[config.mk]
export PLATFORM = ihp-sg13g2
export DESIGN_NAME = nap_countdown
export DESIGN_NICKNAME = d
export VERILOG_FILES = /design/src/rtl/nap_pkg.sv /design/src/rtl/nap_countdown_sec_tick_gen.sv /design/src/rtl/nap_countdown.sv
export SDC_FILE = /design/constraint.sdc
export NUM_CORES = 1
export LEC_CHECK = 0
export ABC_AREA = 1
export BUFFER_PORTS_ARGS = -buffer_cell sg13g2_buf_4
export CORE_MARGIN = 24
export CORE_UTILIZATION = 49
export DETAILED_ROUTE_END_ITERATION = 16
export MAX_ROUTING_LAYER = Metal4
export PLACE_DENSITY = 0.7
export SETUP_SLACK_MARGIN = 0.1
export SLEW_MARGIN = 20
export SYNTH_ARGS = -nofsm -noshare
export SYNTH_HDL_FRONTEND = slang
export SYNTH_SLANG_ARGS = --single-unit
[constraint.sdc]
create_clock -name clock -period 3.4 [get_ports clock]
set_clock_uncertainty 0.2 [all_clocks]
set_input_delay 0.17 -clock clock [delete_from_list [all_inputs] [get_ports clock]]
set_output_delay 0.17 -clock clock [all_outputs]
set_load 0.01 [all_outputs]
[src/rtl/nap_pkg.sv]
// Shared nap-timer definitions used by the selector, countdown and display stages.
// Holds the state encoding, the duration limit and the keypad increment arithmetic.
package nap_pkg;

  typedef enum logic [1:0] {
    NAP_IDLE  = 2'd0,
    NAP_RUN   = 2'd1,
    NAP_ALARM = 2'd2
  } nap_state_t;

  localparam int NAP_MAX_SEC = 5999;
  localparam int NAP_BCD_W   = 4;
  localparam int NAP_TOTAL_W = 13;
  // One bit of headroom so a full-scale add on top of 99:59 cannot wrap before saturation.
  localparam int NAP_SUM_W   = 14;

  function automatic logic [NAP_SUM_W-1:0] nap_increment(input logic [3:0] one_sec,
                                                         input logic [3:0] ten_sec,
                                                         input logic [3:0] one_min);
    return NAP_SUM_W'(one_sec)
         + NAP_SUM_W'(ten_sec) * NAP_SUM_W'(10)
         + NAP_SUM_W'(one_min) * NAP_SUM_W'(60);
  endfunction

endpackage

[src/rtl/nap_countdown_sec_tick_gen.sv]
// Free-running 1 s prescaler: one-cycle tick when the count reaches CLK_HZ-1.
// clear holds the count at zero; no backpressure.
module sec_tick_gen #(
  parameter int CLK_HZ = 1000
) (
  input  logic clock,
  input  logic reset,
  input  logic clear,
  output logic tick
);

  localparam int CNT_W = (CLK_HZ > 1) ? $clog2(CLK_HZ) : 1;
  localparam logic [CNT_W-1:0] LAST = CNT_W'(CLK_HZ - 1);

  logic [CNT_W-1:0] cnt;

  always_ff @(posedge clock or negedge reset) begin
    if (!reset) begin
      cnt <= '0;
    end else if (clear || (cnt == LAST)) begin
      cnt <= '0;
    end else begin
      cnt <= cnt + CNT_W'(1);
    end
  end

  assign tick = !clear && (cnt == LAST);

endmodule

[src/rtl/nap_countdown.sv]
// Nap timer: accumulates keypad increments while idle, counts down once per second, raises alarm at zero.
// Digits follow an add one cycle after the sample; first decrement CLK_HZ cycles after start; no backpressure.
module nap_countdown
  import nap_pkg::*;
#(
  parameter int CLK_HZ  = 1000,
  parameter int MAX_SEC = NAP_MAX_SEC
) (
  input  logic                 clock,
  input  logic                 reset,
  input  logic [3:0]           one_sec,
  input  logic [3:0]           ten_sec,
  input  logic [3:0]           one_min,
  input  logic                 completeSetting,
  input  logic                 stop,
  output logic                 setup_en,
  output logic                 running,
  output logic                 alarm,
  output logic [NAP_BCD_W-1:0] min_tens,
  output logic [NAP_BCD_W-1:0] min_ones,
  output logic [NAP_BCD_W-1:0] sec_tens,
  output logic [NAP_BCD_W-1:0] sec_ones
);

  localparam logic [NAP_SUM_W-1:0] MAX_SUM = NAP_SUM_W'(MAX_SEC);

  nap_state_t             state;
  logic [NAP_TOTAL_W-1:0] total;
  logic [NAP_SUM_W-1:0]   add_sum;
  logic [NAP_TOTAL_W-1:0] total_sat;
  logic                   tick;
  logic                   tick_clear;
  logic [6:0]             minutes;
  logic [5:0]             seconds;

  always_comb begin
    add_sum   = NAP_SUM_W'(total) + nap_increment(one_sec, ten_sec, one_min);
    total_sat = (add_sum > MAX_SUM) ? NAP_TOTAL_W'(MAX_SUM) : NAP_TOTAL_W'(add_sum);
  end

  // The prescaler only runs in RUN, so every countdown starts from a fresh second.
  assign tick_clear = (state != NAP_RUN) || stop;

  sec_tick_gen #(
    .CLK_HZ(CLK_HZ)
  ) u_sec_tick_gen (
    .clock(clock),
    .reset(reset),
    .clear(tick_clear),
    .tick (tick)
  );

  always_ff @(posedge clock or negedge reset) begin
    if (!reset) begin
      state <= NAP_IDLE;
      total <= '0;
    end else begin
      case (state)
        NAP_IDLE: begin
          if (stop) begin
            total <= '0;
          end else begin
            total <= total_sat;
            if (completeSetting && (total_sat != '0)) begin
              state <= NAP_RUN;
            end
          end
        end
        NAP_RUN: begin
          if (stop) begin
            state <= NAP_IDLE;
            total <= '0;
          end else if (tick) begin
            if (total <= NAP_TOTAL_W'(1)) begin
              total <= '0;
              state <= NAP_ALARM;
            end else begin
              total <= total - NAP_TOTAL_W'(1);
            end
          end
        end
        NAP_ALARM: begin
          total <= '0;
          if (stop) begin
            state <= NAP_IDLE;
          end
        end
        default: begin
          state <= NAP_IDLE;
          total <= '0;
        end
      endcase
    end
  end

  assign setup_en = (state == NAP_IDLE);
  assign running  = (state == NAP_RUN);
  assign alarm    = (state == NAP_ALARM);

  always_comb begin
    minutes  = 7'(total / NAP_TOTAL_W'(60));
    seconds  = 6'(total % NAP_TOTAL_W'(60));
    min_tens = NAP_BCD_W'(minutes / 7'd10);
    min_ones = NAP_BCD_W'(minutes % 7'd10);
    sec_tens = NAP_BCD_W'(seconds / 6'd10);
    sec_ones = NAP_BCD_W'(seconds % 6'd10);
  end

endmodule
==> results.cfg, run 1 <==
[outcome]
outcome = finished, violations left
violations = negative setup slack

[clock_network]
cts_max_level = 2
cts_inserted_buffers = 5
numClockSinks = 25
ctsLongestPathBuffers = 2
clk_pin_slew_ns = 0.05
tritoncts = done
clock_latency_ns = 0.20
clock_tree.root_cell = buf_4

[sta]
slew_violations = 0
post-route-worst-setup-slack_ns = -0.873
worst_slew_margin_rel = 0.883
setup_repair_after_global_routing_missed_its_margin = yes
max_slew.worst_pin.slew_ns = 0.293
tns_ns = -8.12
post-route-min-period_ns = 4.27
final_hold_viols = 0
final.period_utilization = 1.26
fmax_mhz = 234
fanout_violations = 0
setup_violations_final = 11

[floorplanning]
placementRows = 28
num_io_pins = 35
core_area_um2 = 11600
die_x_um = 158
tapCellCount = 0
floorplan.die_area_um2 = 24900
starting_density_of_the_core = 0.509
die-height_um = 158

[global_route]
grt_overflow_total = 0
antenna_found_initial = 0
grt_pass1_wl_mm = 22.0
grt_max_degree = 9
via_count_of_the_first_global_routing_pass = 3739
global_route.usage.total = 0.104

[route]
highest_layer = Metal4
detailroute.wirelength.metal4_mm = 1.02
via_count = 4085
wire_per_inst_um = 19.3
wl_metal2_mm = 8.11
metal3_wirelength_from_detailed_routing_mm = 5.12
detail_route.iter0.violations = 237
total_routed_length_mm = 14.2
final_antenna_net_count = 0
drc_errors = 0
first_pass_iters = 4
route.detailed.vias_per_inst = 5.53

[placed_design]
preCtsSetupSlack_ns = -0.512
place.port_buffers = 33
gpl.final_weighted_congestion = 0.584
dpl.hpwl_mm = 10.6

[synthesis]
synth.largest_area_cell = dfrbpq_1
avgSynthCellArea_um2 = 10.9
mappedNetlistNets = 555
synthesis.yosys.warnings = 1
yosysSeqAreaShare = 0.208
syn_area_um2 = 5900
synth.top_cells.by_area = dfrbpq_1 (21%), xnor2_1 (11%), nand2_1 (8.9%), inv_1 (7.0%), nand2_2 (7.0%)
ys_ff_latch = 25
netlist-cell-type-count = 29
post_synth_inst_count = 539
yosysTopAreaCellShare = 0.208

[cells_and_area]
nNetsFinal = 754
mostFrequentLayoutCell = buf_1
multiInputGateArea_um2 = 4240
fillCellCount = 623
final-seq-area_um2 = 1230
drive_gt1_frac = 0.185
layout.cells.most_common_list = buf_1 (151), inv_1 (76), nand2_1 (56)
antenna_cells = 0
areaGrowthSynthToFinish_pct = 32.9

[critical_path]
critPathKind = reg2out
cp-end-kind = output port
required_ns = 3.03
timing.critical_path.buf_inv = 16
crit_path_frequent_cell = nand2_2
worst_path_maximum_fanout = 4
largest_delay_share_family_worst_path = simple AND/OR/NAND/NOR gates
critical_path.slowest_cell = dfrbpq_2
crit_arrival_ns = 3.90
start_kind = flop
crit_path_max_incr_delay_ns = 0.20

[worst_hold_path]
worst_hold_path_type = in2reg

[job]
max-cap-violations = 0
## logic make-up (layout without fill, tap and decap cells)
kind of cell	count (synthesis)	in the layout	synth area share
XOR/XNOR	64	64	0.158
buffers and inverters	91	291	0.0898
AND/OR/NAND/NOR	269	269	0.392
AO/OA/AOI/OAI	89	89	0.152
other	1	1	0.00123
flip-flops	25	25	0.208
## sequential cells by signal, indices dropped and copies added (netlist names)
name                cells
state                   2
u_sec_tick_gen.cnt     10
total                  13
## worst reg2reg max path: stages, from the launching register on
cell,delay [ns]
dfrbpq_1,0.22
xor2_1,0.15
xor2_1,0.17
xor2_1,0.18
xnor2_1,0.18
xnor2_1,0.14
a21o_1,0.17
a21oi_2,0.08
nand2_2,0.04
nand2_2,0.06
nand2_2,0.04
nand3_1,0.10
o21ai_1,0.16
nand2b_1,0.08
nand3_1,0.06
nand3_1,0.09
o21ai_1,0.10
nor2_1,0.09
inv_1,0.06
nand3_1,0.07
a21oi_1,0.10
nor2b_1,0.06
o21ai_1,0.15
nand4_1,0.16
nand3_1,0.08
a21o_1,0.13
o21ai_1,0.06
## synth_stat cells
cell and n:
nor2b_2 1, inv_4 1, nor2_1 55, nand2_1 72, a22oi_1 15, or2_1 1, o21ai_1 24, nand3b_1 1
and2_1 6, nand2b_1 13, xor2_1 18, nor4_1 3, a21oi_2 1, inv_1 76, nor2b_1 15, tielo 1
a21o_1 15, a21oi_1 34, nand4_1 5, buf_1 11, dfrbpq_1 25, nand3_1 33, nor2_2 5, inv_2 1
xnor2_1 46, nor3_1 20, and3_1 1, buf_2 2, nand2_2 38
## metal layers
| metal | global-route usage | up-vias |
|---|---|---|
| Metal3 | 0.0985 | 167 |
| Metal5 | - | - |
| Metal1 | - | 2132 |
| Metal4 | 0.00223 | 0 |
| Metal2 | 0.214 | 1786 |
## path summary, 6_finish.rpt
check | start | end | slack (ns) | depth (start not counted)
min reg2reg | u_sec_tick_gen.cnt[0] | u_sec_tick_gen.cnt[0] | 0.08 | 1
min in group asynchronous | reset | u_sec_tick_gen.cnt[5] | 0.35 | 2
max | total[9] | min_ones[0] | -0.87 | 48
min | stop | state[1] | 0.03 | 4
max in group asynchronous | reset | total[3] | 2.13 | 4
max reg2reg | total[3] | state[1] | 0.09 | 26
## stage by stage
stage                util  hold WS (ns)  std cells  area [µm²]
global placement    0.601        0.0578        652        6960
detailed placement  0.601        0.0654        652        6960
finish              0.677        0.0315        739        7840
global route        0.677        0.0305        739        7840
floorplan               -        0.0456        539        5900
CTS                 0.653        0.0235        720        7570
## final cells by class
type / instances / share of cell area
Multi-Input combinational cell: 422 / 0.541
Clock inverter: 3 / 0.00208
Timing Repair Buffer: 205 / 0.234
Sequential cell: 25 / 0.157
Clock buffer: 5 / 0.00926
Inverter: 78 / 0.0562
Tie cell: 1 / 0.000926
## timing repair
item | in CTS | in global routing
gates resized for setup | 17 | 38
endpoints found under the hold margin | 4 | 0
hold buffers | 1 | 0
setup buffers | 59 | 19
setup endpoints to repair | 21 | 25
pin swaps | 14 | 25
Power of run 1 is not shown: default switching activity piles up to over one toggle a cycle in this logic, so the estimate is an artifact.
==> run 2, diff against run 1 <==
==> constraint.sdc (replaced) <==
create_clock -name clock -period 3.4 [get_ports clock]
set_clock_uncertainty 0.2 [all_clocks]
set_input_delay 0.17 -clock clock [delete_from_list [all_inputs] [get_ports clock]]
set_output_delay 0.17 -clock clock [all_outputs]
set_load 0.1 [all_outputs]
==> run 2 against run 1 <==
Against the previous run:
- the run still ends with negative setup slack unresolved
- final cell count rose by 1.9%
- cell area increased by 3.9%
- sequential share of layout area decreased by 0.59 points
- critical endpoint is now sec_ones[1]
- critical path type unchanged
- clock-buffer cell count did not move
==> results.cfg, run 2 (same netlist as run 1, synthesis figures left out) <==
[worst_hold_path]
min_path_cells = 4
worst_hold_path_type = in2reg

[global_route]
via_count_of_the_first_global_routing_pass = 3949
grt_max_degree = 9
grt_pass1_wl_mm = 22.4
antenna_found_initial = 0
global_route.usage.total = 0.104
grt_overflow_total = 0

[cells_and_area]
mostFrequentLayoutCell = buf_1
top_register = total
drive_gt1_frac = 0.189
nNetsFinal = 768
design_area_um2 = 8140
multiInputGateArea_um2 = 4250
layout.cells.most_common_list = buf_1 (168), inv_1 (72), nand2_1 (58)
largest_reg_flops = 13
areaGrowthSynthToFinish_pct = 38.1
largest_registers = total (13), u_sec_tick_gen.cnt (10), state (2)
antenna_cells = 0
fillCellCount = 592
final-seq-area_um2 = 1230

[sta]
fanout_violations = 0
fmax_mhz = 232
setup_violations_final = 13
max_slew.worst_pin.slew_ns = 0.262
final_hold_viols = 0
slew_violations = 0
worst_slew_margin_rel = 0.896
post-route-worst-setup-slack_ns = -0.913
post-route-min-period_ns = 4.31
final.period_utilization = 1.27
setup_repair_after_global_routing_missed_its_margin = yes

[floorplanning]
tapCellCount = 0
die-height_um = 158
floorplan.die_area_um2 = 24900
num_io_pins = 35
placementRows = 28
core_area_um2 = 11600
die_x_um = 158
starting_density_of_the_core = 0.509

[route]
detail_route.iter0.violations = 262
detailroute.wirelength.metal4_um = 887
route.detailed.vias_per_inst = 5.56
metal3_wirelength_from_detailed_routing_mm = 5.16
wl_metal2_mm = 8.52
drc_errors = 0
wire_per_inst_um = 19.3
total_routed_length_mm = 14.6
final_antenna_net_count = 0
via_count = 4190
first_pass_iters = 5

[outcome]
outcome = finished, violations left
violations = negative setup slack

[critical_path]
number_of_cells_traversed_by_the_worst_register_to_register_path = 25
critical_path.slowest_cell = dfrbpq_2
critical_path.startpoint = total[9]
worst_path_maximum_fanout = 5
start_kind = flop
worst_r2r_startpoint = total[1]
crit_path_max_incr_delay_ns = 0.20
cp-end-kind = output port
required_ns = 3.03
worst-r2r-setup-slack_ns = 0.08
critPathKind = reg2out
end_of_the_worst_register_to_register_path = state[0]
crit_arrival_ns = 3.94
crit_path_frequent_cell = nand2_2
endpoint = sec_ones[1]

[placed_design]
place.port_buffers = 33
dpl_cell_area_um2 = 6980
gpl.final_weighted_congestion = 0.572
dpl.hpwl_mm = 10.7

[clock_network]
tritoncts = done
clock_latency_ns = 0.20
clock_tree.root_cell = buf_4
numClockSinks = 25
ctsLongestPathBuffers = 2
cts_max_level = 2
cts_inserted_buffers = 5
clk_pin_slew_ns = 0.05

[job]
max-cap-violations = 0
==> run 2: repair_timing <==
action                     CTS  global route
hold buffers                 1             0
pin swaps                   23            35
resized for setup           24            40
setup endpoints to repair   20            26
gates cloned                 0             0
setup buffers               61            33
hold endpoints to repair     3             0
==> run 2: metrics by stage <==
stage          std cells  utilization  setup WS (ns)  hold WS (ns)  setup TNS (ns)
6_report             753        0.703         -0.913        0.0267           -9.17
5_1_grt              753        0.703          -1.23        0.0284          -13.34
4_1_cts              720        0.663         -0.738        0.0174           -6.20
3_5_place_dp         650        0.603         -0.625        0.0709           -2.89
3_3_place_gp         650        0.603         -0.318        0.0673           -1.21
2_1_floorplan        539            -          -1.46        0.0456           -8.40
==> run 2: worst min path at each step <==
| stage | from | endpoint | slack, ns |
|---|---|---|---|
| 3_3_place_gp | u_sec_tick_gen.cnt[0] | u_sec_tick_gen.cnt[0] | 0.07 |
| 2_1_floorplan | u_sec_tick_gen.cnt[0] | u_sec_tick_gen.cnt[0] | 0.05 |
| 4_1_cts | stop | state[1] | 0.02 |
| 5_1_grt | stop | state[1] | 0.03 |
| 3_5_place_dp | u_sec_tick_gen.cnt[0] | u_sec_tick_gen.cnt[0] | 0.07 |
| 6_report | stop | state[1] | 0.03 |
==> run 2: area by class of cell <==
| type | instances | area share |
|---|---|---|
| sequential | 25 | 0.151 |
| clock buffer | 5 | 0.00891 |
| tie | 1 | 0.000891 |
| clock inverter | 3 | 0.00200 |
| timing repair buffer | 219 | 0.261 |
| multi-input combinational | 422 | 0.522 |
| inverter | 78 | 0.0546 |
==> run 2: metal layers <==
| metal | vias up | part of all wire | GRT usage |
|---|---|---|---|
| Metal4 | 0 | 0.061 | 0.00409 |
| Metal3 | 154 | 0.35 | 0.100 |
| Metal5 | - | 0 | - |
| Metal1 | 2165 | - | - |
| Metal2 | 1871 | 0.59 | 0.210 |
==> run 2: critical path: cells and delay by family (launching register included) <==
kind	cells	cell delay [ns]
AO/OA/AOI/OAI	2	0.25
XOR/XNOR	1	0.11
buffers and inverters	10	0.66
flip-flops	1	0.20
AND/OR/NAND/NOR	32	2.53
Power of run 2 is left out for the same reason.
==> run 3, diff against run 2 <==
--- a/config.mk
+++ b/config.mk
@@ -13,7 +13,9 @@
 export MAX_ROUTING_LAYER = Metal4
 export PLACE_DENSITY = 0.7
 export SETUP_SLACK_MARGIN = 0.1
+export SKIP_LAST_GASP = 1
 export SLEW_MARGIN = 20
 export SYNTH_ARGS = -nofsm -noshare
 export SYNTH_HDL_FRONTEND = slang
+export SYNTH_HIERARCHICAL = 1
 export SYNTH_SLANG_ARGS = --single-unit
==> run 3 against run 2 <==
Against the previous run:
- the flow still finishes with violations (negative setup slack)
- sequential share of layout area shrank 0.25 points
- highest routed layer unchanged
- via count grew 0.29%
- routed wire length shrank 0.61%
- utilization grew 0.25 points
- final cell count grew 3.6%
- worst setup slack gained 0.099 ns
==> results.cfg, run 3 <==
[outcome]
outcome = finished, violations left
violations = negative setup slack

[synthesis]
synth.top_cells.by_count = inv_1 (86), nand2_1 (79), nor2_1 (52)
post_synth_inst_count = 563
yosysSeqAreaShare = 0.200
ys_ff_latch = 25
synth.top_cells.by_area = dfrbpq_1 (20%), nand2_1 (9.4%), xnor2_1 (8.8%), inv_1 (7.6%), nand2_2 (7.3%)
synthesis.yosys.warnings = 4
synth.largest_area_cell = dfrbpq_1
netlist-cell-type-count = 30
syn_area_um2 = 6120
mappedNetlistNets = 579
avgSynthCellArea_um2 = 10.9
yosys_most_used_dff = dfrbpq_1
most_repeated_cell_in_the_gate_level_netlist_after_synthesis = inv_1
yosysTopAreaCellShare = 0.200

[route]
wl_metal2_mm = 7.96
detailroute.wirelength.metal4_um = 808
total_routed_length_mm = 14.5
first_pass_iters = 4
metal3_wirelength_from_detailed_routing_mm = 5.71
wire_per_inst_um = 18.6
drc_errors = 0
via_count = 4202
detail_route.iter0.violations = 277
final_antenna_net_count = 0
route.detailed.vias_per_inst = 5.39

[critical_path]
critical_path.slowest_cell = dfrbpq_2
end_of_the_worst_register_to_register_path = state[0]
worst_path_maximum_fanout = 4
worst-r2r-setup-slack_ns = 0.07
largest_delay_share_family_worst_path = simple AND/OR/NAND/NOR gates
critPathKind = reg2out
cp-end-kind = output port
crit_path_max_incr_delay_ns = 0.21
worst_r2r_startpoint = total[2]
crit_arrival_ns = 3.84
number_of_cells_traversed_by_the_worst_register_to_register_path = 28
crit_path_frequent_cell = nand2_2
start_kind = flop
timing.critical_path.buf_inv = 3
required_ns = 3.03

[clock_network]
cts_max_level = 2
clock_latency_ns = 0.20
ctsLongestPathBuffers = 2
cts_inserted_buffers = 5
numClockSinks = 25
clock_tree.root_cell = buf_4
tritoncts = done
clk_pin_slew_ns = 0.04

[cells_and_area]
areaGrowthSynthToFinish_pct = 35.8
antenna_cells = 0
top_register = total
drive_gt1_frac = 0.197
mostFrequentLayoutCell = buf_1
multiInputGateArea_um2 = 4420
fillCellCount = 633
layout.cells.most_common_list = buf_1 (179), inv_1 (83), nand2_2 (68)
largest_registers = total (13), u_sec_tick_gen/cnt (10), state (2)
final-seq-area_um2 = 1240
nNetsFinal = 795
largest_reg_flops = 13

[job]
max-cap-violations = 0

[global_route]
grt_pass1_wl_mm = 21.9
grt_max_degree = 9
via_count_of_the_first_global_routing_pass = 3738
grt_overflow_total = 0
global_route.usage.total = 0.0972
antenna_found_initial = 0

[floorplanning]
die_x_um = 160
starting_density_of_the_core = 0.520
die-height_um = 160
placementRows = 28
floorplan.die_area_um2 = 25500
num_io_pins = 35
tapCellCount = 0
core_area_um2 = 11800

[sta]
post-route-worst-setup-slack_ns = -0.814
setup_violations_final = 11
fmax_mhz = 237
fanout_violations = 0
post-route-min-period_ns = 4.21
worst_slew_margin_rel = 0.883
setup_repair_after_global_routing_missed_its_margin = yes
max_slew.worst_pin.slew_ns = 0.292
final.period_utilization = 1.24
timing.hold.ws_ns = 0.0444
slew_violations = 0
final_hold_viols = 0

[worst_hold_path]
worst_hold_path_type = in2reg
min_path_cells = 4
whs_endpoint = state[1]
hold_path.startpoint = stop

[placed_design]
dpl.hpwl_mm = 10.8
gpl.final_weighted_congestion = 0.639
place.port_buffers = 33
-- run 3: worst max-delay path by stage --
stage	startpoint	endpoint	slack, ns	depth (start not counted)
after floorplan	total[10]	sec_ones[1]	-1.35	45
after global placement	total[9]	sec_ones[1]	-0.33	46
after detailed placement	total[9]	sec_ones[2]	-0.59	51
after CTS	total[9]	sec_ones[1]	-0.63	45
after global routing	total[9]	sec_ones[1]	-1.19	48
final	total[9]	sec_ones[1]	-0.81	47
-- run 3: area by class of cell --
cell class,count,area share
Multi-Input combinational cell,434,0.531
Timing Repair Buffer,226,0.250
Sequential cell,25,0.149
Inverter,86,0.0580
Clock buffer,5,0.00873
Clock inverter,3,0.00196
Tie cell,1,0.000873
-- run 3: cell families after synthesis --
family / count (synthesis) / synth area share
AO/OA/AOI/OAI: 85 / 0.134
XOR/XNOR: 65 / 0.154
buffers and inverters: 103 / 0.104
flip-flops: 25 / 0.200
other: 1 / 0.00119
AND/OR/NAND/NOR: 284 / 0.407
-- run 3: per-layer routing --
metal	vias to the layer above	global-route usage	part of all wire
Metal3	146	0.103	0.39
Metal1	2239	-	-
Metal4	0	0.00175	0.056
Metal5	-	-	0
Metal2	1817	0.185	0.55
-- run 3: tightest hold or removal path: stages --
cell,delay [ns]
buf_4,0.07
inv_1,0.05
nand2_1,0.06
o21ai_1,0.05
-- run 3: what timing repair did --
item / in CTS / in global routing
gates resized for setup: 27 / 37
hold buffers: 1 / 0
setup endpoints to repair: 14 / 22
hold endpoints to repair: 4 / 0
setup buffers: 38 / 36
pin swaps: 25 / 41
-- run 3: stage by stage --
stage                      util  instances  TNS [ns]  setup WS (ns)  cell area [µm²]
after floorplan               -        563     -5.89          -1.35             6160
after global placement    0.622        697     -1.29         -0.328             7330
after detailed placement  0.622        697     -2.63         -0.588             7330
after CTS                 0.667        744     -2.85         -0.631             7860
after global routing      0.706        780     -9.02          -1.19             8320
final                     0.706        780     -4.92         -0.814             8320
Power of run 3 is left out for the same reason.
